==> src/rtl/uart_tx_sched_pkg.sv <==
// Shared types and constants for the UART transmit scheduler.
package uart_tx_sched_pkg;

    typedef enum bit [1:0] {
        IDLE    = 2'd0,
        SEND    = 2'd1,
        WAIT_HI = 2'd2,
        WAIT_LO = 2'd3
    } sched_state;

    typedef enum bit {
        SRC_ALU = 1'b0,
        SRC_RF  = 1'b1
    } src_t;

    // Ceiling of the 4-bit retry counter.
    localparam int RETRY_MAX = 15;

endpackage

==> src/rtl/uart_tx_sched_rr_arb2.sv <==
// Two-requester round-robin arbiter. req[0] is the ALU, req[1] the RF.
// last_grant also serves as the "currently granted source" for the
// scheduler, because it is written on every grant and held until the next.
module rr_arb2
    import uart_tx_sched_pkg::*;
(
    input  logic       CLK,
    input  logic       RST,
    input  logic [1:0] req,
    input  logic       update,
    output logic [1:0] grant,
    output logic       last_grant
);

    // One-hot grant; on a tie the source not served last wins.
    always_comb begin
        grant = 2'b00;
        case (req)
            2'b01:   grant = 2'b01;
            2'b10:   grant = 2'b10;
            2'b11:   grant = (last_grant == SRC_RF) ? 2'b01 : 2'b10;
            default: grant = 2'b00;
        endcase
    end

    // Remember the winner; reset to RF so the ALU wins the first tie.
    always_ff @(posedge CLK or negedge RST) begin
        if (!RST) begin
            last_grant <= SRC_RF;
        end else if (update && (grant != 2'b00)) begin
            last_grant <= grant[1];
        end
    end

endmodule

==> src/rtl/uart_tx_sched.sv <==
// UART transmit scheduler: buffers one ALU word and one RF byte, picks
// between them round-robin and hands bytes to UART_TX with busy handshake.
//
// state   | meaning
// --------+-----------------------------------------------------------
// IDLE    | nothing granted; arbitrate pending sources, load byte 0
// SEND    | pulse tx_data_valid once tx_busy is low
// WAIT_HI | wait for tx_busy to rise; time out and re-send
// WAIT_LO | frame in flight; on busy fall go to next byte or finish
module uart_tx_sched
    import uart_tx_sched_pkg::*;
#(
    parameter int DATA_WIDTH    = 8,
    parameter int BUSY_WAIT_MAX = 4
) (
    input  logic                    CLK,
    input  logic                    RST,
    input  logic                    alu_valid,
    input  logic [2*DATA_WIDTH-1:0] alu_data,
    output logic                    alu_ready,
    input  logic                    rf_valid,
    input  logic [DATA_WIDTH-1:0]   rf_data,
    output logic                    rf_ready,
    input  logic                    tx_busy,
    output logic [DATA_WIDTH-1:0]   tx_p_data,
    output logic                    tx_data_valid,
    output logic                    sched_active,
    output logic [3:0]              retry_cnt
);

    localparam logic [1:0] S_IDLE    = IDLE;
    localparam logic [1:0] S_SEND    = SEND;
    localparam logic [1:0] S_WAIT_HI = WAIT_HI;
    localparam logic [1:0] S_WAIT_LO = WAIT_LO;

    logic [1:0]              state;
    logic                    alu_pend;
    logic                    rf_pend;
    logic [2*DATA_WIDTH-1:0] alu_hold;
    logic [DATA_WIDTH-1:0]   rf_hold;
    logic                    byte_idx;
    logic [3:0]              wait_cnt;
    logic [1:0]              grant;
    logic                    cur_src;
    logic                    byte_done;

    assign alu_ready     = !alu_pend;
    assign rf_ready      = !rf_pend;
    assign tx_data_valid = (state == S_SEND) && !tx_busy;
    assign sched_active  = (state != S_IDLE);
    assign byte_done     = (state == S_WAIT_LO) && !tx_busy;

    rr_arb2 u_arb (
        .CLK        (CLK),
        .RST        (RST),
        .req        ({rf_pend, alu_pend}),
        .update     (state == S_IDLE),
        .grant      (grant),
        .last_grant (cur_src)
    );

    // Holding registers: capture on valid && ready, release after last byte.
    always_ff @(posedge CLK or negedge RST) begin
        if (!RST) begin
            alu_pend <= 1'b0;
            rf_pend  <= 1'b0;
            alu_hold <= '0;
            rf_hold  <= '0;
        end else begin
            if (alu_valid && !alu_pend) begin
                alu_pend <= 1'b1;
                alu_hold <= alu_data;
            end else if (byte_done && (cur_src == SRC_ALU) && byte_idx) begin
                alu_pend <= 1'b0;
            end
            if (rf_valid && !rf_pend) begin
                rf_pend <= 1'b1;
                rf_hold <= rf_data;
            end else if (byte_done && (cur_src == SRC_RF)) begin
                rf_pend <= 1'b0;
            end
        end
    end

    // Send sequencer, byte register, busy-timeout and retry counters.
    always_ff @(posedge CLK or negedge RST) begin
        if (!RST) begin
            state     <= S_IDLE;
            byte_idx  <= 1'b0;
            wait_cnt  <= '0;
            retry_cnt <= '0;
            tx_p_data <= '0;
        end else begin
            case (state)
                S_IDLE: begin
                    if (grant != 2'b00) begin
                        state     <= S_SEND;
                        byte_idx  <= 1'b0;
                        tx_p_data <= grant[0] ? alu_hold[DATA_WIDTH-1:0] : rf_hold;
                    end
                end
                S_SEND: begin
                    if (!tx_busy) begin
                        state    <= S_WAIT_HI;
                        wait_cnt <= '0;
                    end
                end
                S_WAIT_HI: begin
                    if (tx_busy) begin
                        state <= S_WAIT_LO;
                    end else if (wait_cnt == 4'(BUSY_WAIT_MAX - 1)) begin
                        // UART_TX never acknowledged: re-send the same byte.
                        state <= S_SEND;
                        if (retry_cnt != 4'(RETRY_MAX)) begin
                            retry_cnt <= retry_cnt + 4'd1;
                        end
                    end else begin
                        wait_cnt <= wait_cnt + 4'd1;
                    end
                end
                S_WAIT_LO: begin
                    if (!tx_busy) begin
                        if ((cur_src == SRC_ALU) && !byte_idx) begin
                            byte_idx  <= 1'b1;
                            tx_p_data <= alu_hold[2*DATA_WIDTH-1:DATA_WIDTH];
                            state     <= S_SEND;
                        end else begin
                            state <= S_IDLE;
                        end
                    end
                end
                default: state <= S_IDLE;
            endcase
        end
    end

endmodule
==> config.mk <==
export PLATFORM = ihp-sg13g2
export DESIGN_NAME = uart_tx_sched
export DESIGN_NICKNAME = d
export VERILOG_FILES = /design/src/rtl/uart_tx_sched_pkg.sv /design/src/rtl/uart_tx_sched_rr_arb2.sv /design/src/rtl/uart_tx_sched.sv
export SDC_FILE = /design/constraint.sdc
export NUM_CORES = 1
export LEC_CHECK = 0
export BUFFER_PORTS_ARGS = -buffer_cell sg13g2_buf_2
export CAP_MARGIN = 20
export CORE_UTILIZATION = 40
export DETAILED_ROUTE_END_ITERATION = 8
export PLACE_DENSITY_LB_ADDON = 0.15
export SETUP_SLACK_MARGIN = 0.4
export SLEW_MARGIN = 20
export SYNTH_ARGS = -nofsm -noshare
export SYNTH_HDL_FRONTEND = slang
export SYNTH_SLANG_ARGS = --single-unit
==> constraint.sdc <==
create_clock -name CLK -period 1 [get_ports CLK]
set_input_delay 0.2 -clock CLK [delete_from_list [all_inputs] [get_ports CLK]]
set_output_delay 0.2 -clock CLK [all_outputs]
set_load 0.01 [all_outputs]
# ---- After elaboration in Yosys (flattened, before gate mapping)
# Cells that the tools add are included.
# W data, S select, Z words.
dict set report totals {
  inputBits 29
  word_cells 79
  reg_bits 46
  out_inout_bits 16
}
dict set report classes {
  add_sub_neg 2
  n_eq_ne 15
  n_mux 26
  n_bitwise 2
  n_reduce_logical 24
}
# cell count
set op_table {}
lappend op_table {{$mux W8} 4}
lappend op_table {{$pmux W8 S2} 1}
lappend op_table {{$reduce_and A4 Y1} 4}
lappend op_table {{$mux W2} 6}
lappend op_table {{$mux W4} 3}
lappend op_table {{$reduce_bool A2 Y1} 6}
lappend op_table {{$ne A2 B2 Y1 const B} 5}
lappend op_table {{$logic_and A1 B1 Y1} 9}
lappend op_table {{$add A4 B1 Y4 const B} 2}
lappend op_table {{$eq A2 B2 Y1 const B} 4}
lappend op_table {{$mux W1} 8}
lappend op_table {{$pmux W2 S4} 1}
lappend op_table {{$pmux W4 S2} 1}
lappend op_table {{$pmux W2 S3} 1}
lappend op_table {{$eq A2 B1 Y1 const B} 2}
lappend op_table {{$eq A4 B2 Y1 const B} 1}
lappend op_table {{$logic_not A1 Y1} 4}
lappend op_table {{$ne A4 B4 Y1 const B} 1}
lappend op_table {{$ne A3 B3 Y1 const B} 1}
lappend op_table {{$logic_not A2 Y1} 1}
lappend op_table {{$ne A2 B1 Y1 const B} 1}
lappend op_table {{$not A1 Y1} 2}
lappend op_table {{$pmux W1 S2} 1}

# ---- Longest topological paths before layout
# Gate-level depths: netlist of run 1.
dict set report logic_depth {
  word_depth 6
  mapped_depth 7
  depth_no_buf 4
}

# ---- By module
# Synthesis of run 1 repeated with hierarchy kept, for this count alone.
dict set report unflattened {
  hier_cells 191
  area_unflattened_um2 3859.2
}
# module cells_per_inst seq_area_each_um2 area_per_inst_um2 n_inst
set modules_own_cells {}
lappend modules_own_cells {uart_tx_sched 182 2204.5 3748.5 1}
lappend modules_own_cells {rr_arb2 9 49.0 110.7 1}

# ---- Worst setup path after synthesis of run 1
# Ideal clock, no wire load.
dict set report synth_path {
  path_type {flip-flop to flip-flop}
  from {reg state[1]}
  to {reg alu_pend}
  t_required_ps 881
  n_path_buf 3
  stages_incl_launch_ff 7
  setup_slack_ps 119
  period_less_slack_ps 881
  arrival_ps 762
  setup_ps 119
  path_cell_list {dfrbpq_1 > buf_16 > and2_1 > buf_8 > buf_8 > nand4_1 > a21o_1}
}
dict set report synth_via {
  elab_chain_cells 5
}
# element line
set synth_lines {}
lappend synth_lines {{from (decl)} uart_tx_sched.sv:36} ;# logic [1:0] state;
lappend synth_lines {{from (signal assigned)} uart_tx_sched.sv:88} ;# state <= S_IDLE;
lappend synth_lines {{from (signal assigned)} uart_tx_sched.sv:97} ;# state <= S_SEND;
lappend synth_lines {{from (signal assigned)} uart_tx_sched.sv:104} ;# state <= S_WAIT_HI;
lappend synth_lines {{$eq A2 B2 Y1} uart_tx_sched.sv:51} ;# assign byte_done = (state == S_WAIT_LO) && !tx_busy;
lappend synth_lines {{$logic_and A1 B1 Y1} uart_tx_sched.sv:51}
lappend synth_lines {{$logic_and A1 B1 Y1 (2 in series)} uart_tx_sched.sv:73} ;# end else if (byte_done && (cur_src == SRC_ALU) && byte_idx) begin
lappend synth_lines {{$reduce_bool A2 Y1 (no line)} n/a}
lappend synth_lines {{to (signal assigned)} uart_tx_sched.sv:65} ;# alu_pend <= 1'b0;
lappend synth_lines {{to (signal assigned)} uart_tx_sched.sv:71} ;# alu_pend <= 1'b1;
lappend synth_lines {{to (signal assigned)} uart_tx_sched.sv:74} ;# alu_pend <= 1'b0;
lappend synth_lines {{to (decl)} uart_tx_sched.sv:37} ;# logic alu_pend;
# No other way between the ends.
# A chain may end at the register's enable or synchronous reset.

# ---- Final worst setup path of run 1
dict set report layout_path {
  from {reg state[0]}
  to {out tx_data_valid}
}
dict set report layout_via {
  elab_chain_cells 2
}
# element line
set layout_lines {}
lappend layout_lines {{$eq A2 B1 Y1} uart_tx_sched.sv:49} ;# assign tx_data_valid = (state == S_SEND) && !tx_busy;
lappend layout_lines {{$logic_and A1 B1 Y1} uart_tx_sched.sv:49}
lappend layout_lines {{to (decl)} uart_tx_sched.sv:26} ;# output logic tx_data_valid,
# No other way between the ends.

==> results of run 1 <==
## cells in the final DEF (no fill, tap or decap), types with 2 or more instances in the layout
cell	instances
a21o_1	4
a21oi_1	12
a22oi_1	9
and2_1	9
and2_2	2
buf_1	57
buf_16	3
buf_2	48
buf_4	9
buf_8	20
dfrbpq_1	33
dfrbpq_2	13
inv_1	17
inv_2	2
mux2_1	28
nand2_1	4
nand2_2	10
nand3_1	4
nand3b_1	2
nand4_1	2
nor2_1	3
nor2_2	3
nor2b_1	2
nor2b_2	3
nor3_2	3
o21ai_1	27
## worst min-delay path by stage
stage	to	from	slack [ns]	cells after the start
final	alu_hold[15]$_DFFE_PN0P_	alu_data[15]	0.12	3
after CTS	alu_hold[12]$_DFFE_PN0P_	alu_data[12]	0.11	3
after global routing	alu_hold[11]$_DFFE_PN0P_	alu_data[11]	0.10	3
after global placement	alu_hold[12]$_DFFE_PN0P_	alu_hold[12]$_DFFE_PN0P_	0.30	2
after detailed placement	alu_hold[12]$_DFFE_PN0P_	alu_hold[12]$_DFFE_PN0P_	0.30	2
after floorplan	alu_hold[10]$_DFFE_PN0P_	alu_hold[10]$_DFFE_PN0P_	0.28	2
## metal layers
metal | track usage | vias up | part of all wire
Metal2 | 0.1645 | 823 | 0.56
Metal3 | 0.09450 | 42 | 0.41
Metal1 | - | 1010 | -
Metal4 | 0 | 2 | 0.022
Metal5 | 0 | - | 0.00061
## worst max-delay path: cells and delay by family (launching register included)
kind / cells / cell delay (ns)
buffers and inverters: 1 / 0.08
flip-flops: 1 / 0.21
AND/OR/NAND/NOR: 2 / 0.23
## where the power goes
group / total [mW] / internal (mW) / switching, mW
clock: 0.803 / 0.382 / 0.420
combinational: 3.08 / 1.84 / 1.24
sequential: 4.03 / 3.69 / 0.347
## cells by family after synthesis
| group | after synthesis | share of synthesized area |
|---|---|---|
| muxes | 29 | 0.1307 |
| buffers and inverters | 29 | 0.06646 |
| AOI/OAI and AO/OA | 53 | 0.1266 |
| and+or+nand+nor | 51 | 0.1186 |
| DFF | 46 | 0.5577 |
## flip-flops by register name (all words and copies together), names as in the netlist
signal and cells:
retry_cnt 4, state 2, rf_hold 8, alu_hold 16, u_arb.last_grant 1, tx_p_data 8, alu_pend 1, wait_cnt 4
byte_idx 1, rf_pend 1
## through the flow
step,std cells,worst slack (ns)
2_1_floorplan,208,0.1480
3_3_place_gp,272,0.04527
3_5_place_dp,272,0.04217
4_1_cts,323,0.02803
5_1_grt,337,-0.02199
6_report,337,0.04637
## timing repair
action,CTS,global route
resized for setup,42,22
setup buffers,36,14
setup endpoints to repair,62,62
pin swaps,6,11
## cell type report
cell class	count	area [sq um]	area share
Timing Repair Buffer	124	1428	0.2555
Sequential cell	46	2277	0.4075
Clock buffer	13	159.7	0.02857
Inverter	19	125.2	0.02240
Clock inverter	2	10.89	0.001948
Multi-Input combinational cell	133	1588	0.2841
==> impl_metrics.toml, run 1 <==
[critical_path]
r2r-end = "retry_cnt[1]$_DFFE_PN0P_"
cp.required_ns = 0.80
end_kind = "output port"
crit_end = "tx_data_valid"
r2r.worst_path.cells = 5
start_kind = "flop"
worstReg2RegStart = "state[1]$_DFFE_PN0P_"
cp-startpoint = "state[0]$_DFFE_PN0P_"
slowest_stage = "dfrbpq_2"
critical_path.cell_chain = "nor2b_2 -> and2_2 -> buf_2"
critPathKind = "flop to output port"
crit_path_max_incr_delay_ns = 0.21
arrival_ns = 0.75
critical_path.max_fanout = 5
r2r_slack_ns = 0.05

[placement]
gp_congestion = 0.4651
postPlaceCellArea_sq_mm = 0.004580
dp_hpwl_um = 5769
portBuffers = 44

[clocking]
h-tree-depth = 3
numCtsBuffers = 9
cts.clk_slew.worst_paths_ns = 0.05
cts.sink_count = 46
hold_buffers = 0
cts_buffer_depth = 2
root_buffer = "buf_4"
clk_latency_ns = 0.23
cts_tree = "built"

[synthesis]
yosys.area.top_type = "dfrbpq_1"
ys.flop_type = "dfrbpq_1"
synth_cell_types = 28
ys_seq_area_frac = 0.5577
synth_top_area_frac = 0.5577
yosysWarnings = 1
synth_area_per_cell_sq_um = 19.43
synthTopCellsByCount = "dfrbpq_1, mux2_1, o21ai_1"
synth.cell_area_sq_mm = 0.004041
synth_nets = 237
synth_area_leaders = "dfrbpq_1, mux2_1, o21ai_1"
syn_inst = 208
ys_seq_elements = 46
synth_most_common_cell = "dfrbpq_1"

[finish]
stdcell_area_sq_mm = 0.005588
n_antenna_cell = 0
utilization = 0.5695
layout-drive-gt1-share = 0.3620
area_growth_pct = 38.30
fill_cells = 510
nNetsFinal = 362

[routing]
routed-wl-metal3_um = 3374
antenna_left = 0
vias_per_cell = 5.570
drc = 0
routed-via-count = 1877
metal4_length_um = 182
finalWirelength_um = 8174
wl_metal2_um = 4610
drt_iter0_drc = 107
wl_per_cell_um = 24.26
firstDrtPassIters = 4

[status]
status = "completed"

[timing]
drv_fanout = 0
max_freq_mhz = 1049
post-route-min-period_ns = 0.9536
fin_crit_sh = 0.9536
setup_viol = 0
hold_slack_ns = 0.1237
fin_skew_ns = 0.007646
slew_violations = 0
slew_headroom = 0.9084
rsz0062_at_grt = "yes"
tightest_slew_ns = 0.2296
hold_viol = 0
tns_ns = 0

[floorplanning]
die_w_um = 135.5
n_tap_cell = 0
core_region_area_sq_mm = 0.009812
die_area_sq_mm = 0.01836
row_count = 26
die_h_um = 135.5
pin_count = 45
start_util = 0.4118

[power]
vdd_drop_max_uv = 15460
power_density_mw_per_mm2 = 1417
power_mw = 7.916
leakagePower_nw = 310.8

[run]
maxCapViolCount = 0

[grt]
grt_pass1_vias = 2023
overflow = 0
grt_pass1_wl_um = 12680
antenna_found_initial = 0
grt_max_degree = 9
gr-usage-all-layers = 0.06274

[min_path]
holdCritPathClass = "input pin to flop"
(Power assumes the default switching activity.)
==> inputs of run 2 (changes only) <==
Settings changed: PLACE_DENSITY_LB_ADDON 0.15 to 0.08.
==> run 2 against run 1 <==
The flow now finishes with violations (setup timing). Clock power up 1%. Flip-flop and latch count unchanged. Sequential power about the same. Clock skew is 0.0029 ns lower. Core utilization rose by 0.20 points. Highest routed layer is now Metal4. Clock-buffer cell count up 1. Critical path type unchanged. Sequential share of layout area decreased by 0.080 points. Final cell count decreased by 0.89%. Register-to-register slack about the same.
==> impl_metrics.toml, run 2 (synthesis gave the netlist of run 1 again) <==
[status]
status = "finished, violations left"
violations = "setup timing"

[routing]
routed-wl-metal3_um = 3546
antenna_left = 0
drc = 0
finalWirelength_um = 7956
firstDrtPassIters = 4
drt_iter0_drc = 82
vias_per_cell = 5.440
wl_metal2_um = 4309
routed-via-count = 1817
metal4_length_um = 99
wl_per_cell_um = 23.82

[timing]
setup_viol = 1
fin_skew_ns = 0.004770
setup_ws_ns = -0.002391
slew_violations = 0
hold_slack_ns = 0.1278
fin_crit_sh = 1.002
rsz0062_at_grt = "yes"
hold_viol = 0
slew_headroom = 0.9099
post-route-min-period_ns = 1.002
drv_fanout = 0
tns_ns = -0.002391
max_freq_mhz = 997.6
tightest_slew_ns = 0.2259

[floorplanning]
die_area_sq_mm = 0.01836
die_h_um = 135.5
n_tap_cell = 0
start_util = 0.4118
core_region_area_sq_mm = 0.009812
row_count = 26
die_w_um = 135.5
pin_count = 45

[placement]
dp_cells = 266
portBuffers = 44
gp_congestion = 0.4882
dp_hpwl_um = 5551

[power]
switching_power_mw = 2.009
p_int_mw = 5.934
leakagePower_nw = 308.2
power_density_mw_per_mm2 = 1416
vdd_drop_max_uv = 16050
comb_power_share = 0.389
p_clk_frac = 0.103
power_frac_seq = 0.509
swShare = 0.2529
power_mw = 7.943

[clocking]
cts_buffer_depth = 2
hold_buffers = 0
cts_tree = "built"
clk_latency_ns = 0.23
cts.sink_count = 46
root_buffer = "buf_4"
h-tree-depth = 3
numCtsBuffers = 9
cts.clk_slew.worst_paths_ns = 0.05

[grt]
grt_pass1_wl_um = 12170
gr-usage-all-layers = 0.06162
grt_max_degree = 9
overflow = 0
antenna_found_initial = 0
grt_pass1_vias = 1911

[critical_path]
crit_family = "simple AND/OR/NAND/NOR gates"
start_kind = "flop"
slowest_stage = "dfrbpq_2"
critPathKind = "flop to output port"
r2r.worst_path.cells = 6
worstReg2RegStart = "state[0]$_DFFE_PN0P_"
crit_path_max_incr_delay_ns = 0.20
arrival_ns = 0.80
r2r_slack_ns = 0.06
cp.required_ns = 0.80
worst-path-buf-inv = 2
critical_path.max_fanout = 2
cp-startpoint = "state[0]$_DFFE_PN0P_"
cp_common_cell = "buf_8"
critical_path.cell_chain = "buf_8 -> nor2b_2 -> and2_2 -> buf_8"
r2r-end = "tx_p_data[0]$_DFFE_PN0P_"
end_kind = "output port"

[finish]
fill_cells = 525
multi_input_area_sq_mm = 0.001586
layout-drive-gt1-share = 0.3862
utilization = 0.5716
area_growth_pct = 38.80
fin_cells = 334
largest-register = "alu_hold"
regArea_sq_mm = 0.002281
layout_commonest_cell = "buf_2"
n_antenna_cell = 0
top_regs = "alu_hold x16, rf_hold x8, tx_p_data x8"
final_cell_mix = "buf_2, buf_1, dfrbpq_1"
largest_register_ffs = 16
nNetsFinal = 358

[min_path]
min_to = "alu_hold[11]$_DFFE_PN0P_"
hold_start = "alu_data[11]"
hold_depth = 3
holdCritPathClass = "input pin to flop"

[run]
maxCapViolCount = 0
## run 2: changes by cell type in the layout (fill, tap and decap cells not counted), moves of 2 or more
cell / delta
inv_1: +2
dfrbpq_1: -2
dfrbpq_2: +2
inv_2: -2
buf_8: +4
buf_1: -10
buf_4: +3
## run 2: metrics by stage
stage / setup slack [ns] / cell area, sq um
after floorplan: 0.1480 / 4160
after global placement: 0.05316 / 4610
after detailed placement: 0.04764 / 4610
after CTS: -0.01707 / 5354
after global routing: -0.06574 / 5608
final: -0.002391 / 5608
## run 2: routing by layer
| metal | share of wire | track usage | vias to the layer above |
|---|---|---|---|
| Metal2 | 0.54 | 0.1504 | 795 |
| Metal5 | 0 | 0 | - |
| Metal4 | 0.012 | 0.0007724 | 0 |
| Metal1 | - | - | 1003 |
| Metal3 | 0.45 | 0.1008 | 19 |
## run 2: what timing repair did
item                                    CTS  global route
endpoints found under the setup margin   62            62
pin swaps                                 8             9
resized for setup                        41            20
setup buffers                            34            18
## run 2: power by group through the flow
| stage | Sequential, mW | Combinational, mW | Clock [mW] |
|---|---|---|---|
| 2_1_floorplan | 3.97 | 1.67 | 0 |
| 3_3_place_gp | 4.07 | 2.09 | 0 |
| 3_5_place_dp | 4.07 | 2.09 | 0 |
| 4_1_cts | 4.05 | 2.76 | 0.840 |
| 5_1_grt | 4.11 | 3.37 | 0.908 |
| 6_report | 4.04 | 3.09 | 0.814 |
## run 2: how the worst max path moves through the flow
stage | to | slack [ns] | cells past startpoint
4_1_cts | tx_data_valid | -0.02 | 4
3_3_place_gp | retry_cnt[1]$_DFFE_PN0P_ | 0.05 | 5
5_1_grt | tx_data_valid | -0.07 | 4
2_1_floorplan | tx_p_data[0]$_DFFE_PN0P_ | 0.15 | 5
3_5_place_dp | retry_cnt[1]$_DFFE_PN0P_ | 0.05 | 5
6_report | tx_data_valid | -0.002 | 4
## run 2: final cells by class
type	count	area share
timing repair buffer	120	0.2585
clock buffer	14	0.02976
clock inverter	2	0.001941
inverter	19	0.02038
sequential	46	0.4067
multi-input combinational	133	0.2828
## run 2: worst register-to-register path: cells and delay by family, from the launching register on
family,cells,stage delay (ns)
compound gates,2,0.18
buf+inv,2,0.19
flops,1,0.20
mux,1,0.12
simple gates,1,0.14
==> inputs of run 3 (changes only) <==
Settings changed: CTS_BUF_LIST set to sg13g2_buf_8.
==> run 3 against run 2 <==
The run now ends clean. Combinational power is 3% lower. Register-to-register slack hardly changed. First-iteration DRC count is 45% higher. Clock skew is 0.0022 ns lower. Sequential share of layout area is 0.11 points lower. Clock power is 44% higher. Wire length is 0.62% lower. Non-clock buffer count is 6 lower. Worst setup slack better by 0.045 ns. Worst hold slack better by 0.060 ns. Power is 3.8% higher.
==> impl_metrics.toml, run 3 (synthesis gave the netlist of run 1 again) <==
[routing]
antenna_left = 0
wl_per_cell_um = 24.11
drc = 0
vias_per_cell = 5.543
drt_iter0_drc = 119
routed-via-count = 1818
finalWirelength_um = 7907
firstDrtPassIters = 4

[finish]
stdcell_area_sq_mm = 0.005628
multi_input_area_sq_mm = 0.001611
layout_commonest_cell = "buf_2"
fill_cells = 524
largest_register_ffs = 16
layout-drive-gt1-share = 0.4085
final_cell_mix = "buf_2, buf_1, buf_8"
nNetsFinal = 352
largest-register = "alu_hold"
regArea_sq_mm = 0.002283
top_regs = "alu_hold x16, rf_hold x8, tx_p_data x8"
n_antenna_cell = 0
area_growth_pct = 39.29

[critical_path]
r2r-end = "wait_cnt[0]$_DFFE_PN0P_"
arrival_ns = 0.76
start_kind = "flop"
cp.required_ns = 0.80
r2r_slack_ns = 0.05
cp-startpoint = "state[0]$_DFFE_PN0P_"
worstReg2RegStart = "state[0]$_DFFE_PN0P_"
critical_path.max_fanout = 4
r2r.worst_path.cells = 7
crit_end = "tx_data_valid"
critPathKind = "flop to output port"
end_kind = "output port"

[timing]
post-route-min-period_ns = 0.9575
tns_ns = 0
fin_crit_sh = 0.9575
max_freq_mhz = 1044
rsz0062_at_grt = "yes"
slew_headroom = 0.9108
hold_viol = 0
slew_violations = 0
tightest_slew_ns = 0.2237
fin_skew_ns = 0.002568
drv_fanout = 0
setup_viol = 0

[clocking]
cts.clk_slew.worst_paths_ns = 0.03
numCtsBuffers = 9
cts_buffer_depth = 2
clk_latency_ns = 0.17
cts.sink_count = 46
root_buffer = "buf_8"
cts_tree = "built"
h-tree-depth = 3
hold_buffers = 0

[floorplanning]
die_w_um = 135.5
pin_count = 45
die_area_sq_mm = 0.01836
n_tap_cell = 0
row_count = 26
die_h_um = 135.5
start_util = 0.4118
core_region_area_sq_mm = 0.009812

[power]
leakagePower_nw = 309.5
p_clk_frac = 0.142
p_int_mw = 6.179
swShare = 0.2504
comb_power_share = 0.364
power_frac_seq = 0.494
switching_power_mw = 2.064
vdd_drop_max_uv = 18940
power_mw = 8.243
power_density_mw_per_mm2 = 1465

[placement]
portBuffers = 44
gp_congestion = 0.4882
postPlaceCellArea_sq_mm = 0.004610
dp_hpwl_um = 5551

[status]
status = "completed"

[grt]
grt_pass1_wl_um = 12250
grt_max_degree = 9
gr-usage-all-layers = 0.06223
grt_pass1_vias = 1912
overflow = 0
antenna_found_initial = 0

[run]
maxCapViolCount = 0

[min_path]
holdCritPathClass = "input pin to flop"
hold_depth = 3
[run 3: cell types whose count changed in the layout (fill, tap and decap cells not counted), moves of 3 or more]
| cell | before | now |
|---|---|---|
| a21oi_2 | 2 | 5 |
| buf_1 | 47 | 38 |
| inv_1 | 19 | 24 |
| buf_8 | 24 | 31 |
| buf_4 | 12 | 3 |
| a21oi_1 | 11 | 8 |
[run 3: how the worst min path moves through the flow]
| stage | from | endpoint | slack (ns) |
|---|---|---|---|
| floorplan | alu_hold[10]$_DFFE_PN0P_ | alu_hold[10]$_DFFE_PN0P_ | 0.28 |
| global placement | alu_hold[12]$_DFFE_PN0P_ | alu_hold[12]$_DFFE_PN0P_ | 0.30 |
| detailed placement | alu_hold[14]$_DFFE_PN0P_ | alu_hold[14]$_DFFE_PN0P_ | 0.30 |
| CTS | alu_data[11] | alu_hold[11]$_DFFE_PN0P_ | 0.18 |
| global route | alu_data[14] | alu_hold[14]$_DFFE_PN0P_ | 0.18 |
| finish | alu_data[11] | alu_hold[11]$_DFFE_PN0P_ | 0.19 |
[run 3: per-layer routing]
metal,GRT usage,wire length (um),vias up
Metal4,0.002060,93,0
Metal5,0,0,-
Metal1,-,-,987
Metal2,0.1509,4318,807
Metal3,0.1016,3495,24
[run 3: cell type report]
type                       instances  share of cell area
sequential                        46              0.4055
multi-input combinational        133              0.2863
timing repair buffer             114              0.2440
clock buffer                       9             0.03772
inverter                          19             0.01966
clock inverter                     7            0.006770
[run 3: timing repair]
item / in CTS / in global routing
setup buffers: 34 / 12
gates resized for setup: 37 / 28
endpoints found under the hold margin: 0 / 0
pin swaps: 11 / 10
setup endpoints to repair: 62 / 62
[run 3: critical path, cell delays in order (launching register included)]
cell      delay, ns
dfrbpq_2       0.20
buf_8          0.08
nor2b_2        0.10
and2_2         0.13
buf_8          0.08
[run 3: power by group through the flow]
stage                     registers, mW  clock network, mW  logic (mW)
after global routing               4.15               1.25        3.27
after floorplan                    3.97                  0        1.67
after detailed placement           4.07                  0        2.09
after global placement             4.07                  0        2.09
after CTS                          4.07               1.19        2.66
final                              4.07               1.17        3.00
[run 3: stage by stage]
step	setup WS (ns)	hold WS [ns]	std cells	util
6_report	0.04246	0.1880	328	0.5736
5_1_grt	-0.001670	0.1772	328	0.5736
4_1_cts	0.04211	0.1791	316	0.5429
3_5_place_dp	0.04764	0.2989	266	0.4699
3_3_place_gp	0.05316	0.2951	266	0.4699
2_1_floorplan	0.1480	0.2794	208	-
